==> src/rtl/servo_pkg.sv <==
// Shared servo definitions: default clock/tick rates, pulse limits, decoder state
// encoding and a saturating counter helper used by the pulse decoder.
package servo_pkg;

    localparam int unsigned SERVO_CLK_HZ     = 100_000_000;
    localparam int unsigned SERVO_TICK_HZ    = 1_000_000;
    localparam int unsigned SERVO_MIN_US     = 500;
    localparam int unsigned SERVO_MAX_US     = 2500;
    localparam int unsigned SERVO_TIMEOUT_US = 25000;

    typedef enum logic [1:0] {
        SYNC      = 2'd0,
        WAIT_RISE = 2'd1,
        HIGH      = 2'd2
    } dec_state_t;

    function automatic logic [15:0] sat_inc(input logic [15:0] v, input logic en);
        return (en && (v != 16'hFFFF)) ? v + 16'd1 : v;
    endfunction

endpackage

==> src/rtl/servo_pulse_decoder_if.sv <==
// PWM input and decoded measurement outputs of the servo pulse decoder.
interface servo_pulse_decoder_if;

    logic        pwm_in;
    logic [11:0] pulse_us;
    logic [15:0] period_us;
    logic        pulse_valid;
    logic        range_err;
    logic        signal_lost;

    // master: the decoder; slave: the PWM source / consumer of the measurements
    modport master (
        input  pwm_in,
        output pulse_us, period_us, pulse_valid, range_err, signal_lost
    );

    modport slave (
        output pwm_in,
        input  pulse_us, period_us, pulse_valid, range_err, signal_lost
    );

endinterface

==> src/rtl/us_tick_gen.sv <==
// Divides the system clock by DIV to give a one-cycle measurement tick;
// restart re-aligns the phase so a tick lands DIV cycles after the restart.
module us_tick_gen #(
    parameter int unsigned DIV = 100
) (
    input  logic clk,
    input  logic rst_n,
    input  logic restart,
    output logic tick
);

    localparam int unsigned W = (DIV > 1) ? $clog2(DIV) : 1;

    logic [W-1:0] cnt;

    always_ff @(posedge clk or negedge rst_n) begin
        if (!rst_n) begin
            cnt <= '0;
        end else if (restart || (cnt == W'(DIV - 1))) begin
            cnt <= '0;
        end else begin
            cnt <= cnt + W'(1);
        end
    end

    assign tick = (cnt == W'(DIV - 1));

endmodule

==> src/rtl/servo_pulse_decoder.sv <==
// Measures servo PWM high-time and rise-to-rise period in ticks, flags
// out-of-range pulses and declares signal loss after an edge-free timeout.
module servo_pulse_decoder
    import servo_pkg::*;
#(
    parameter int unsigned CLK_HZ     = SERVO_CLK_HZ,
    parameter int unsigned TICK_HZ    = SERVO_TICK_HZ,
    parameter int unsigned MIN_US     = SERVO_MIN_US,
    parameter int unsigned MAX_US     = SERVO_MAX_US,
    parameter int unsigned TIMEOUT_US = SERVO_TIMEOUT_US
) (
    input logic                   clk,
    input logic                   rst_n,
    servo_pulse_decoder_if.master bus
);

    localparam int unsigned DIV = CLK_HZ / TICK_HZ;

    logic sync1, s2, s3;
    logic rise, fall, tick;

    // Synchronizer resets high so a line already high at reset release is
    // not mistaken for a rising edge; the FSM then waits to see it low.
    always_ff @(posedge clk or negedge rst_n) begin
        if (!rst_n) begin
            sync1 <= 1'b1;
            s2    <= 1'b1;
            s3    <= 1'b1;
        end else begin
            sync1 <= bus.pwm_in;
            s2    <= sync1;
            s3    <= s2;
        end
    end

    assign rise = s2 & ~s3;
    assign fall = ~s2 & s3;

    us_tick_gen #(.DIV(DIV)) u_tick (
        .clk     (clk),
        .rst_n   (rst_n),
        .restart (rise),
        .tick    (tick)
    );

    dec_state_t  state;
    logic [15:0] hi_cnt, per_cnt, idle_cnt;
    logic [15:0] hi_eff, per_eff, idle_eff;
    logic        have_frame;
    logic        in_range, timeout, active;
    logic [11:0] pulse_q;
    logic [15:0] period_q;
    logic        valid_q, err_q, lost_q;

    // A tick coinciding with the terminating edge still belongs to the
    // interval, so widths come out as floor(cycles / DIV).
    assign hi_eff   = sat_inc(hi_cnt, tick);
    assign per_eff  = sat_inc(per_cnt, tick);
    assign idle_eff = sat_inc(idle_cnt, tick);
    assign in_range = (hi_eff >= 16'(MIN_US)) && (hi_eff <= 16'(MAX_US));
    assign timeout  = (idle_cnt >= 16'(TIMEOUT_US));
    assign active   = (state == WAIT_RISE) || (state == HIGH);

    always_ff @(posedge clk or negedge rst_n) begin
        if (!rst_n) begin
            state      <= SYNC;
            hi_cnt     <= '0;
            per_cnt    <= '0;
            idle_cnt   <= '0;
            have_frame <= 1'b0;
            pulse_q    <= '0;
            period_q   <= '0;
            valid_q    <= 1'b0;
            err_q      <= 1'b0;
            lost_q     <= 1'b1;
        end else begin
            valid_q <= 1'b0;
            err_q   <= 1'b0;
            unique case (state)
                SYNC: begin
                    hi_cnt     <= '0;
                    per_cnt    <= '0;
                    idle_cnt   <= '0;
                    have_frame <= 1'b0;
                    if (!s2) state <= WAIT_RISE;
                end
                WAIT_RISE: begin
                    if (rise) begin
                        if (have_frame) period_q <= per_eff;
                        have_frame <= 1'b1;
                        hi_cnt     <= '0;
                        per_cnt    <= '0;
                        idle_cnt   <= '0;
                        state      <= HIGH;
                    end else begin
                        per_cnt  <= per_eff;
                        idle_cnt <= idle_eff;
                    end
                end
                HIGH: begin
                    per_cnt <= per_eff;
                    if (fall) begin
                        if (in_range) begin
                            pulse_q <= hi_eff[11:0];
                            valid_q <= 1'b1;
                            lost_q  <= 1'b0;
                        end else begin
                            err_q <= 1'b1;
                        end
                        idle_cnt <= '0;
                        state    <= WAIT_RISE;
                    end else begin
                        hi_cnt   <= hi_eff;
                        idle_cnt <= idle_eff;
                    end
                end
                default: state <= SYNC;
            endcase

            // Placed after the case so a pulse ending on the timeout cycle is
            // still reported before the loss is declared.
            if (active && timeout) begin
                lost_q   <= 1'b1;
                hi_cnt   <= '0;
                per_cnt  <= '0;
                idle_cnt <= '0;
                state    <= SYNC;
            end
        end
    end

    assign bus.pulse_us    = pulse_q;
    assign bus.period_us   = period_q;
    assign bus.pulse_valid = valid_q;
    assign bus.range_err   = err_q;
    assign bus.signal_lost = lost_q;

endmodule

==> src/flat_wrapper.sv <==
// flat-port wrapper written by rule: the top's interface ports become plain ports
module servo_pulse_decoder_flat import servo_pkg::*;
#(
    parameter int unsigned CLK_HZ     = SERVO_CLK_HZ,
    parameter int unsigned TICK_HZ    = SERVO_TICK_HZ,
    parameter int unsigned MIN_US     = SERVO_MIN_US,
    parameter int unsigned MAX_US     = SERVO_MAX_US,
    parameter int unsigned TIMEOUT_US = SERVO_TIMEOUT_US
)
  (clk, rst_n, bus_pwm_in, bus_pulse_us, bus_period_us, bus_pulse_valid, bus_range_err, bus_signal_lost);
  servo_pulse_decoder_if bus_i ();
  input logic clk;
  input logic rst_n;
  input wire logic [$bits(bus_i.pwm_in)-1:0] bus_pwm_in;
  output wire logic [$bits(bus_i.pulse_us)-1:0] bus_pulse_us;
  output wire logic [$bits(bus_i.period_us)-1:0] bus_period_us;
  output wire logic [$bits(bus_i.pulse_valid)-1:0] bus_pulse_valid;
  output wire logic [$bits(bus_i.range_err)-1:0] bus_range_err;
  output wire logic [$bits(bus_i.signal_lost)-1:0] bus_signal_lost;
  assign bus_i.pwm_in = bus_pwm_in;
  assign bus_pulse_us = bus_i.pulse_us;
  assign bus_period_us = bus_i.period_us;
  assign bus_pulse_valid = bus_i.pulse_valid;
  assign bus_range_err = bus_i.range_err;
  assign bus_signal_lost = bus_i.signal_lost;
  servo_pulse_decoder #(.CLK_HZ(CLK_HZ), .TICK_HZ(TICK_HZ), .MIN_US(MIN_US), .MAX_US(MAX_US), .TIMEOUT_US(TIMEOUT_US)) u_core (.clk(clk), .rst_n(rst_n), .bus(bus_i));
endmodule
==> config.mk <==
export PLATFORM = ihp-sg13g2
export DESIGN_NAME = servo_pulse_decoder_flat
export DESIGN_NICKNAME = d
export VERILOG_FILES = /design/src/rtl/servo_pkg.sv /design/src/rtl/servo_pulse_decoder_if.sv /design/src/rtl/us_tick_gen.sv /design/src/rtl/servo_pulse_decoder.sv /design/src/flat_wrapper.sv
export SDC_FILE = /design/constraint.sdc
export NUM_CORES = 1
export LEC_CHECK = 0
export ABC_AREA = 0
export CORE_MARGIN = 25
export CORE_UTILIZATION = 45
export CTS_CLUSTER_SIZE = 6
export DETAILED_ROUTE_END_ITERATION = 10
export DONT_BUFFER_PORTS = 1
export GPL_TIMING_DRIVEN = 1
export PLACE_DENSITY_LB_ADDON = 0.12
export SYNTH_ARGS = -nofsm -noshare
export SYNTH_HDL_FRONTEND = slang
export SYNTH_SLANG_ARGS = --single-unit
==> constraint.sdc <==
create_clock -name clk -period 4.21 [get_ports clk]
set_clock_uncertainty 0.15 [all_clocks]
set_input_delay 0.842 -clock clk [delete_from_list [all_inputs] [get_ports clk]]
set_output_delay 0.842 -clock clk [all_outputs]
set_load 0.1 [all_outputs]
==> flow_metrics.tcl, run 1 <==
set metrics [dict create \
    outcome "finished with violations" \
    violations "fanout limit" \
    ctsLongestPathBuffers 2 \
    path_buf_inv 2 \
    io_pins 34 \
    period_needed_ns 2.40 \
    htree_levels 4 \
    rows 36 \
    cp_num_cells 9 \
    grt_pass1_wl_mm 22.2 \
    fin_crit_sh 0.571 \
    syn_inst 529 \
    areaGrowthSynthToFinish_pct 5.66 \
    wirelength_mm 13.9 \
    clk_latency_ns 0.29 \
    max_slew_margin 0.809 \
    fin_nets 526 \
    ctsRootBufferMaster "buf_8" \
    cap_viol_max_count 0 \
    viasPerCell 6.59 \
    rsz0062_at_grt "no" \
    worst_path_largest_cell_delay_ns 0.34 \
    cp_cell_sequence "nand4_1, nor3_1, nand3b_1, xnor2_1, a21o_1, nand3_1, inv_4, buf_1, mux2_1" \
    coreArea_mm2 0.0189 \
    die_h_um 190 \
    drcViolationCount 0 \
    antenna_cells 0 \
    track_usage 0.0534 \
    fp.dieW_um 190 \
    drv_fanout 1 \
    start_util 0.464 \
    final_cell_mix "dfrbpq_1, o21ai_1, nand2_1" \
    worst_pin_slew_ns 0.479 \
    synth_seq_cells 91 \
    netlist_area_mm2 0.00879 \
    syn_avg_cell_area_um2 16.6 \
    start_kind "register" \
    holdCritPathClass "reg2reg" \
    p_per_area_mw_per_mm2 229 \
    ant_nets 0 \
    final_common_cell "dfrbpq_1" \
    cts_sinks 91 \
    finalMaxSlewViolations 0 \
    grt_max_degree 92 \
    dpl.cell_count 504 \
    first_iter_violations 158 \
    critPathKind "reg2reg" \
    crit_fanout 8 \
    ir_drop_mv 4.50 \
    wire_per_inst_um 26.3 \
    cp_top_family "simple AND/OR/NAND/NOR gates" \
    place_hpwl_mm 9.74 \
    yosysWarnings 1 \
    arrival_ns 2.42 \
    synth_nets 532 \
    yosysUniqueCellTypes 32 \
    place.gp.congestion 0.487 \
    fin_setup_tns_ns 0 \
    drive_gt1_frac 0.0475 \
    clk_pin_slew_ns 0.03 \
    finalSetupViolCount 0 \
    fin_cells 526 \
    setup_ws_ns 1.81 \
    yosys_most_used_dff "dfrbpq_1" \
    grt_pass1_vias 3425 \
    ff2ff_path_depth 9 \
    p_leak_nw 652 \
    antenna_found_initial 0 \
    overflow 0 \
    critPathRequiredTime_ns 4.23 \
    ctsHoldBuffers 0 \
    timing.fmax_mhz 416 \
    numCtsBuffers 17 \
    finalHoldViolCount 0 \
    cts_resized 0 \
    vias 3466 \
    nWellTaps 0 \
    yosysSeqAreaShare 0.507 \
    cp-end-kind "register" \
    hold_depth 0 \
    cts_tree "done" \
    pre_cts_ws_ns 1.81 \
    crit_slowest_cell "nand4_1" \
    cts_setup_buffers 0 \
    dr.pass1.iters 5 \
    numPortBuffers 0 \
    dieArea_mm2 0.0360 \
]
## final timing paths
check / from / endpoint / slack, ns
worst min-delay path: u_core.sync1$_DFF_PN1_ / u_core.s2$_DFF_PN1_ / 0.04
min in group asynchronous: rst_n / u_core.u_tick.cnt[2]$_DFF_PN0_ / 0.51
worst max-delay path: u_core.hi_cnt[0]$_DFFE_PN0P_ / u_core.bus.pulse_us[10]$_DFFE_PN0P_ / 1.81
worst max register to register: u_core.hi_cnt[0]$_DFFE_PN0P_ / u_core.bus.pulse_us[10]$_DFFE_PN0P_ / 1.81
worst min register to register: u_core.sync1$_DFF_PN1_ / u_core.s2$_DFF_PN1_ / 0.04
max in group asynchronous: rst_n / u_core.hi_cnt[12]$_DFFE_PN0P_ / 3.31
## logic make-up (layout without fill, tap and decap cells)
family,after synthesis,in the layout,synth area share
AND/OR/NAND/NOR,225,225,0.233
AO/OA/AOI/OAI,97,97,0.106
flip-flops,91,91,0.507
buffers and inverters,61,58,0.0584
XOR/XNOR,43,43,0.0710
multiplexers,12,12,0.0248
## cell type report
class | instances | area, µm²
inverters | 18 | 103
clock buffers | 17 | 749
fillers | 1073 | 9660
clock inverters | 5 | 27.2
repair buffers | 18 | 131
flip-flops and latches | 91 | 4460
multi-input cells | 377 | 3820
## state kept, by name (all words and copies together), names as in the netlist
name                    flops
u_core.bus.period_us       16
u_core.hi_cnt              16
u_core.per_cnt             16
u_core.idle_cnt            15
u_core.bus.pulse_us        12
u_core.u_tick.cnt           7
u_core.state                2
u_core.bus.pulse_valid      1
u_core.bus.range_err        1
u_core.bus.signal_lost      1
u_core.have_frame           1
u_core.s2                   1
u_core.s3                   1
u_core.sync1                1
## layer usage
layer   vias up  global-route usage  routed length [µm]
Metal2     1564               0.131                7270
Metal3       54              0.0868                6240
Metal1     1841                   -                   -
Metal4        7            0.000246                 315
Metal5        -                   0                  31
## report_power, final
group	total, mW	internal [mW]	switching (mW)
clock network	0.842	0.572	0.270
registers	1.20	1.19	0.0114
logic	0.0829	0.0295	0.0533
## per-stage QoR
step                      hold WS (ns)  cell area, µm²  power (mW)  utilization
after floorplan                 0.0336            8790        1.28            -
after global placement          0.0394            8510        1.30        0.449
after detailed placement        0.0367            8510        1.30        0.449
after CTS                       0.0455            9280        2.15        0.490
after global routing            0.0504            9280        2.20        0.490
final                           0.0447            9280        2.13        0.490
## Yosys cell counts, drive strengths merged, types with 12 or more instances
cell	n	area share
mux2	12	0.025
nand4	15	0.019
nand3	17	0.018
a21oi	19	0.020
xnor2	29	0.048
o21ai	63	0.065
nand2	62	0.051
a21o	13	0.019
inv	18	0.012
nor2	51	0.042
buf	43	0.047
xor2	14	0.023
dfrbpq	91	0.51
nor3	14	0.016
No activity file was read; power rests on OpenSTA's default activity.
==> run 2: changes to the inputs <==
clock period = 2.46 ns   (was 4.21 ns; I/O delays follow)
==> flow_metrics.tcl, run 2 (synthesis results as in run 1) <==
set metrics [dict create \
    htree_levels 4 \
    ctsHoldBuffers 0 \
    cap_viol_max_count 0 \
    outcome "finished with violations" \
    p_switching_uw 571 \
    ctsRootBufferMaster "buf_8" \
    p_leak_nw 650 \
    drive_gt1_frac 0.0491 \
    finalHoldViolCount 0 \
    track_usage 0.0536 \
    grt_pass1_vias 3558 \
    rows 36 \
    fin_cells 529 \
    crit_fanout 8 \
    ant_nets 0 \
    ctsLongestPathBuffers 2 \
    numPortBuffers 0 \
    start_util 0.464 \
    holdCritPathClass "reg2reg" \
    fin_nets 529 \
    violations "fanout limit" \
    viasPerCell 6.70 \
    antenna_cells 0 \
    wire_per_inst_um 26.4 \
    n_fill_cell 1082 \
    vias 3546 \
    cts_sinks 91 \
    rsz0062_at_grt "no" \
    antenna_found_initial 0 \
    first_iter_violations 148 \
    fin_crit_sh 0.871 \
    place.gp.congestion 0.497 \
    fin_area_mm2 0.00931 \
    numCtsBuffers 17 \
    cp_top_family "simple AND/OR/NAND/NOR gates" \
    place_area_mm2 0.00853 \
    cp-end-kind "register" \
    drcViolationCount 0 \
    final_cell_mix "dfrbpq_1, o21ai_1, nand2_1" \
    p_int_mw 3.07 \
    dieArea_mm2 0.0360 \
    dpl.cell_count 507 \
    period_needed_ns 2.14 \
    wirelength_mm 14.0 \
    cpMostUsedCell "nand3_1" \
    path_buf_inv 2 \
    power_frac_seq 0.566 \
    grt_max_degree 92 \
    nWellTaps 0 \
    worst_path_largest_cell_delay_ns 0.27 \
    overflow 0 \
    switching_share 0.157 \
    worst_pin_slew_ns 0.496 \
    cts_setup_buffers 0 \
    finalSetupViolCount 0 \
    dr.pass1.iters 4 \
    fp.dieW_um 190 \
    crit_slowest_cell "nand3b_1" \
    critPathKind "reg2reg" \
    utilization 0.491 \
    timing.fmax_mhz 467 \
    clk_latency_ns 0.30 \
    critPathRequiredTime_ns 2.49 \
    clk_pin_slew_ns 0.03 \
    die_h_um 190 \
    holdWs_ns 0.0484 \
    r2r_slack_ns 0.32 \
    place_hpwl_mm 9.93 \
    fin_setup_tns_ns 0 \
    io_pins 34 \
    arrival_ns 2.17 \
    coreArea_mm2 0.0189 \
    p_per_area_mw_per_mm2 391 \
    pre_cts_ws_ns 0.310 \
    power.share.clock 0.395 \
    cts_tree "done" \
    finalMaxSlewViolations 0 \
    areaGrowthSynthToFinish_pct 5.93 \
    cp_cell_sequence "nand3_1, nor3_1, nand3b_1, xnor2_1, a21o_1, nand3_1, inv_4, buf_2, mux2_1" \
    power_frac_comb 0.039 \
    start_kind "register" \
    cts_resized 0 \
    drv_fanout 1 \
    final_common_cell "dfrbpq_1" \
    grt_pass1_wl_mm 22.5 \
    setup_ws_ns 0.317 \
    ir_drop_mv 11.2 \
    power_mw 3.64 \
    max_slew_margin 0.802 \
]
[run 2: path summary, 6_finish.rpt]
check	from	endpoint	depth (start not counted)
max in group asynchronous	rst_n	u_core.bus.pulse_us[1]$_DFFE_PN0P_	0
worst min register to register	u_core.sync1$_DFF_PN1_	u_core.s2$_DFF_PN1_	0
worst min-delay path	u_core.sync1$_DFF_PN1_	u_core.s2$_DFF_PN1_	0
worst max-delay path	u_core.hi_cnt[6]$_DFFE_PN0P_	u_core.bus.pulse_us[9]$_DFFE_PN0P_	9
min in group asynchronous	rst_n	u_core.idle_cnt[1]$_DFFE_PN0P_	0
worst max register to register	u_core.hi_cnt[6]$_DFFE_PN0P_	u_core.bus.pulse_us[9]$_DFFE_PN0P_	9
[run 2: final cells by class]
cell class                      count  area, µm²  share of cell area
Inverter                           18        103              0.0111
Clock inverter                      5       27.2             0.00292
Timing Repair Buffer               21        154              0.0166
Sequential cell                    91       4460               0.479
Multi-Input combinational cell    377       3820               0.410
Clock buffer                       17        749              0.0805
[run 2: power by group through the flow]
stage / registers [mW] / clock network [mW] / logic (mW)
floorplan: 2.08 / 0 / 0.114
global placement: 2.08 / 0 / 0.142
detailed placement: 2.08 / 0 / 0.144
CTS: 2.06 / 1.46 / 0.145
global route: 2.06 / 1.52 / 0.163
finish: 2.06 / 1.44 / 0.142
[run 2: routing by layer]
metal | vias up | wire, µm | track usage
Metal5 | - | 0 | 0
Metal3 | 43 | 6400 | 0.0883
Metal4 | 0 | 186 | 0
Metal1 | 1854 | - | -
Metal2 | 1649 | 7380 | 0.130
==> run 3: changes to the inputs <==
--- a/config.mk
+++ b/config.mk
@@ -12,4 +12,5 @@
 export DETAILED_ROUTE_END_ITERATION = 10
 export DONT_BUFFER_PORTS = 1
+export GPL_ROUTABILITY_DRIVEN = 0
 export GPL_TIMING_DRIVEN = 1
 export PLACE_DENSITY_LB_ADDON = 0.12
--- a/constraint.sdc
+++ b/constraint.sdc
@@ -3,3 +3,3 @@
 set_input_delay 0.492 -clock clk [delete_from_list [all_inputs] [get_ports clk]]
 set_output_delay 0.492 -clock clk [all_outputs]
-set_load 0.1 [all_outputs]
+set_load 0.005 [all_outputs]
==> flow_metrics.tcl, run 3 (synthesis results as in run 1) <==
set metrics [dict create \
    antenna_found_initial 0 \
    p_switching_uw 559 \
    track_usage 0.0538 \
    critPathRequiredTime_ns 2.48 \
    finalHoldViolCount 0 \
    power.share.clock 0.393 \
    clk_pin_slew_ns 0.03 \
    finalMaxSlewViolations 0 \
    antenna_cells 0 \
    p_int_mw 3.07 \
    areaGrowthSynthToFinish_pct 5.68 \
    critPathKind "reg2reg" \
    first_iter_violations 191 \
    utilization 0.490 \
    numPortBuffers 0 \
    finalSetupViolCount 0 \
    cts_tree "done" \
    worst_pin_slew_ns 0.402 \
    timing.fmax_mhz 460 \
    ctsLongestPathBuffers 2 \
    outcome "finished with violations" \
    ir_drop_mv 6.10 \
    final_common_cell "dfrbpq_1" \
    coreArea_mm2 0.0189 \
    ctsRootBufferMaster "buf_8" \
    place_hpwl_mm 9.76 \
    numCtsBuffers 17 \
    fin_nets 526 \
    cap_viol_max_count 0 \
    wirelength_mm 13.8 \
    power_frac_seq 0.568 \
    io_pins 34 \
    cp-end-kind "register" \
    cts_sinks 91 \
    grt_pass1_wl_mm 22.8 \
    max_slew_margin 0.840 \
    vias 3529 \
    cts_resized 0 \
    fin_area_mm2 0.00929 \
    n_fill_cell 1072 \
    start_util 0.464 \
    drv_fanout 1 \
    dieArea_mm2 0.0360 \
    die_h_um 190 \
    holdCritPathClass "reg2reg" \
    regArea_mm2 0.00446 \
    multi_input_area_mm2 0.00382 \
    drive_gt1_frac 0.0494 \
    place_area_mm2 0.00851 \
    ctsHoldBuffers 0 \
    drcViolationCount 0 \
    final_cell_mix "dfrbpq_1, o21ai_1, nand2_1" \
    violations "fanout limit" \
    clk_latency_ns 0.30 \
    dr.pass1.iters 4 \
    ant_nets 0 \
    p_per_area_mw_per_mm2 391 \
    grt_max_degree 92 \
    grt_pass1_vias 3612 \
    switching_share 0.154 \
    fp.dieW_um 190 \
    crit_fanout 8 \
    power_frac_comb 0.040 \
    rsz0062_at_grt "no" \
    viasPerCell 6.71 \
    arrival_ns 2.19 \
    rows 36 \
    wire_per_inst_um 26.3 \
    fin_crit_sh 0.883 \
    htree_levels 4 \
    p_leak_nw 653 \
    nWellTaps 0 \
    start_kind "register" \
    period_needed_ns 2.17 \
    overflow 0 \
    fin_setup_tns_ns 0 \
    cts_setup_buffers 0 \
]
-- run 3: cell count changes in the layout (fill, tap and decap cells not counted) --
cell | before | now
buf_1 | 20 | 17
-- run 3: stage by stage --
step	total power [mW]	hold slack (ns)	setup WS, ns	std cells
floorplan	2.19	0.0336	0.683	529
global placement	2.22	0.0379	0.354	504
detailed placement	2.22	0.0412	0.308	504
CTS	3.66	0.0554	0.291	526
global route	3.74	0.0567	0.0922	526
finish	3.63	0.0489	0.287	526
-- run 3: worst max-delay path, cell delays in order, from the launching register on --
cell and delay (ns):
dfrbpq_1 0.22, nand4_1 0.19, or2_1 0.25, buf_1 0.22, nor4_2 0.33, and4_1 0.31, and3_1 0.18, mux2_1 0.17
o21ai_1 0.03
-- run 3: layer usage --
layer | up-vias | global-route usage | routed length [µm]
Metal4 | 0 | 0 | 166
Metal2 | 1637 | 0.131 | 7320
Metal5 | - | 0 | 0
Metal1 | 1847 | - | -
Metal3 | 45 | 0.0885 | 6340
-- run 3: layout make-up --
| type | count | area share |
|---|---|---|
| clock buffers | 17 | 0.0807 |
| clock inverters | 5 | 0.00293 |
| inverters | 18 | 0.0111 |
| multi-input cells | 377 | 0.411 |
| flip-flops and latches | 91 | 0.480 |
| repair buffers | 18 | 0.0143 |
-- run 3: final timing paths --
kind | startpoint | to | slack, ns | cells past startpoint
min reg2reg | u_core.sync1$_DFF_PN1_ | u_core.s2$_DFF_PN1_ | 0.05 | 0
min in group asynchronous | rst_n | u_core.u_tick.cnt[2]$_DFF_PN0_ | 0.16 | 0
min | u_core.sync1$_DFF_PN1_ | u_core.s2$_DFF_PN1_ | 0.05 | 0
max in group asynchronous | rst_n | u_core.s2$_DFF_PN1_ | 1.94 | 0
max reg2reg | u_core.u_tick.cnt[0]$_DFF_PN0_ | u_core.bus.period_us[11]$_DFFE_PN0P_ | 0.29 | 8
max | u_core.u_tick.cnt[0]$_DFF_PN0_ | u_core.bus.period_us[11]$_DFFE_PN0P_ | 0.29 | 8
-- run 3: power groups by stage --
stage / Sequential (mW) / Combinational (mW) / Clock (mW)
5_1_grt: 2.06 / 0.165 / 1.52
3_3_place_gp: 2.08 / 0.142 / 0
6_report: 2.06 / 0.144 / 1.43
4_1_cts: 2.06 / 0.145 / 1.46
3_5_place_dp: 2.08 / 0.144 / 0
2_1_floorplan: 2.07 / 0.114 / 0
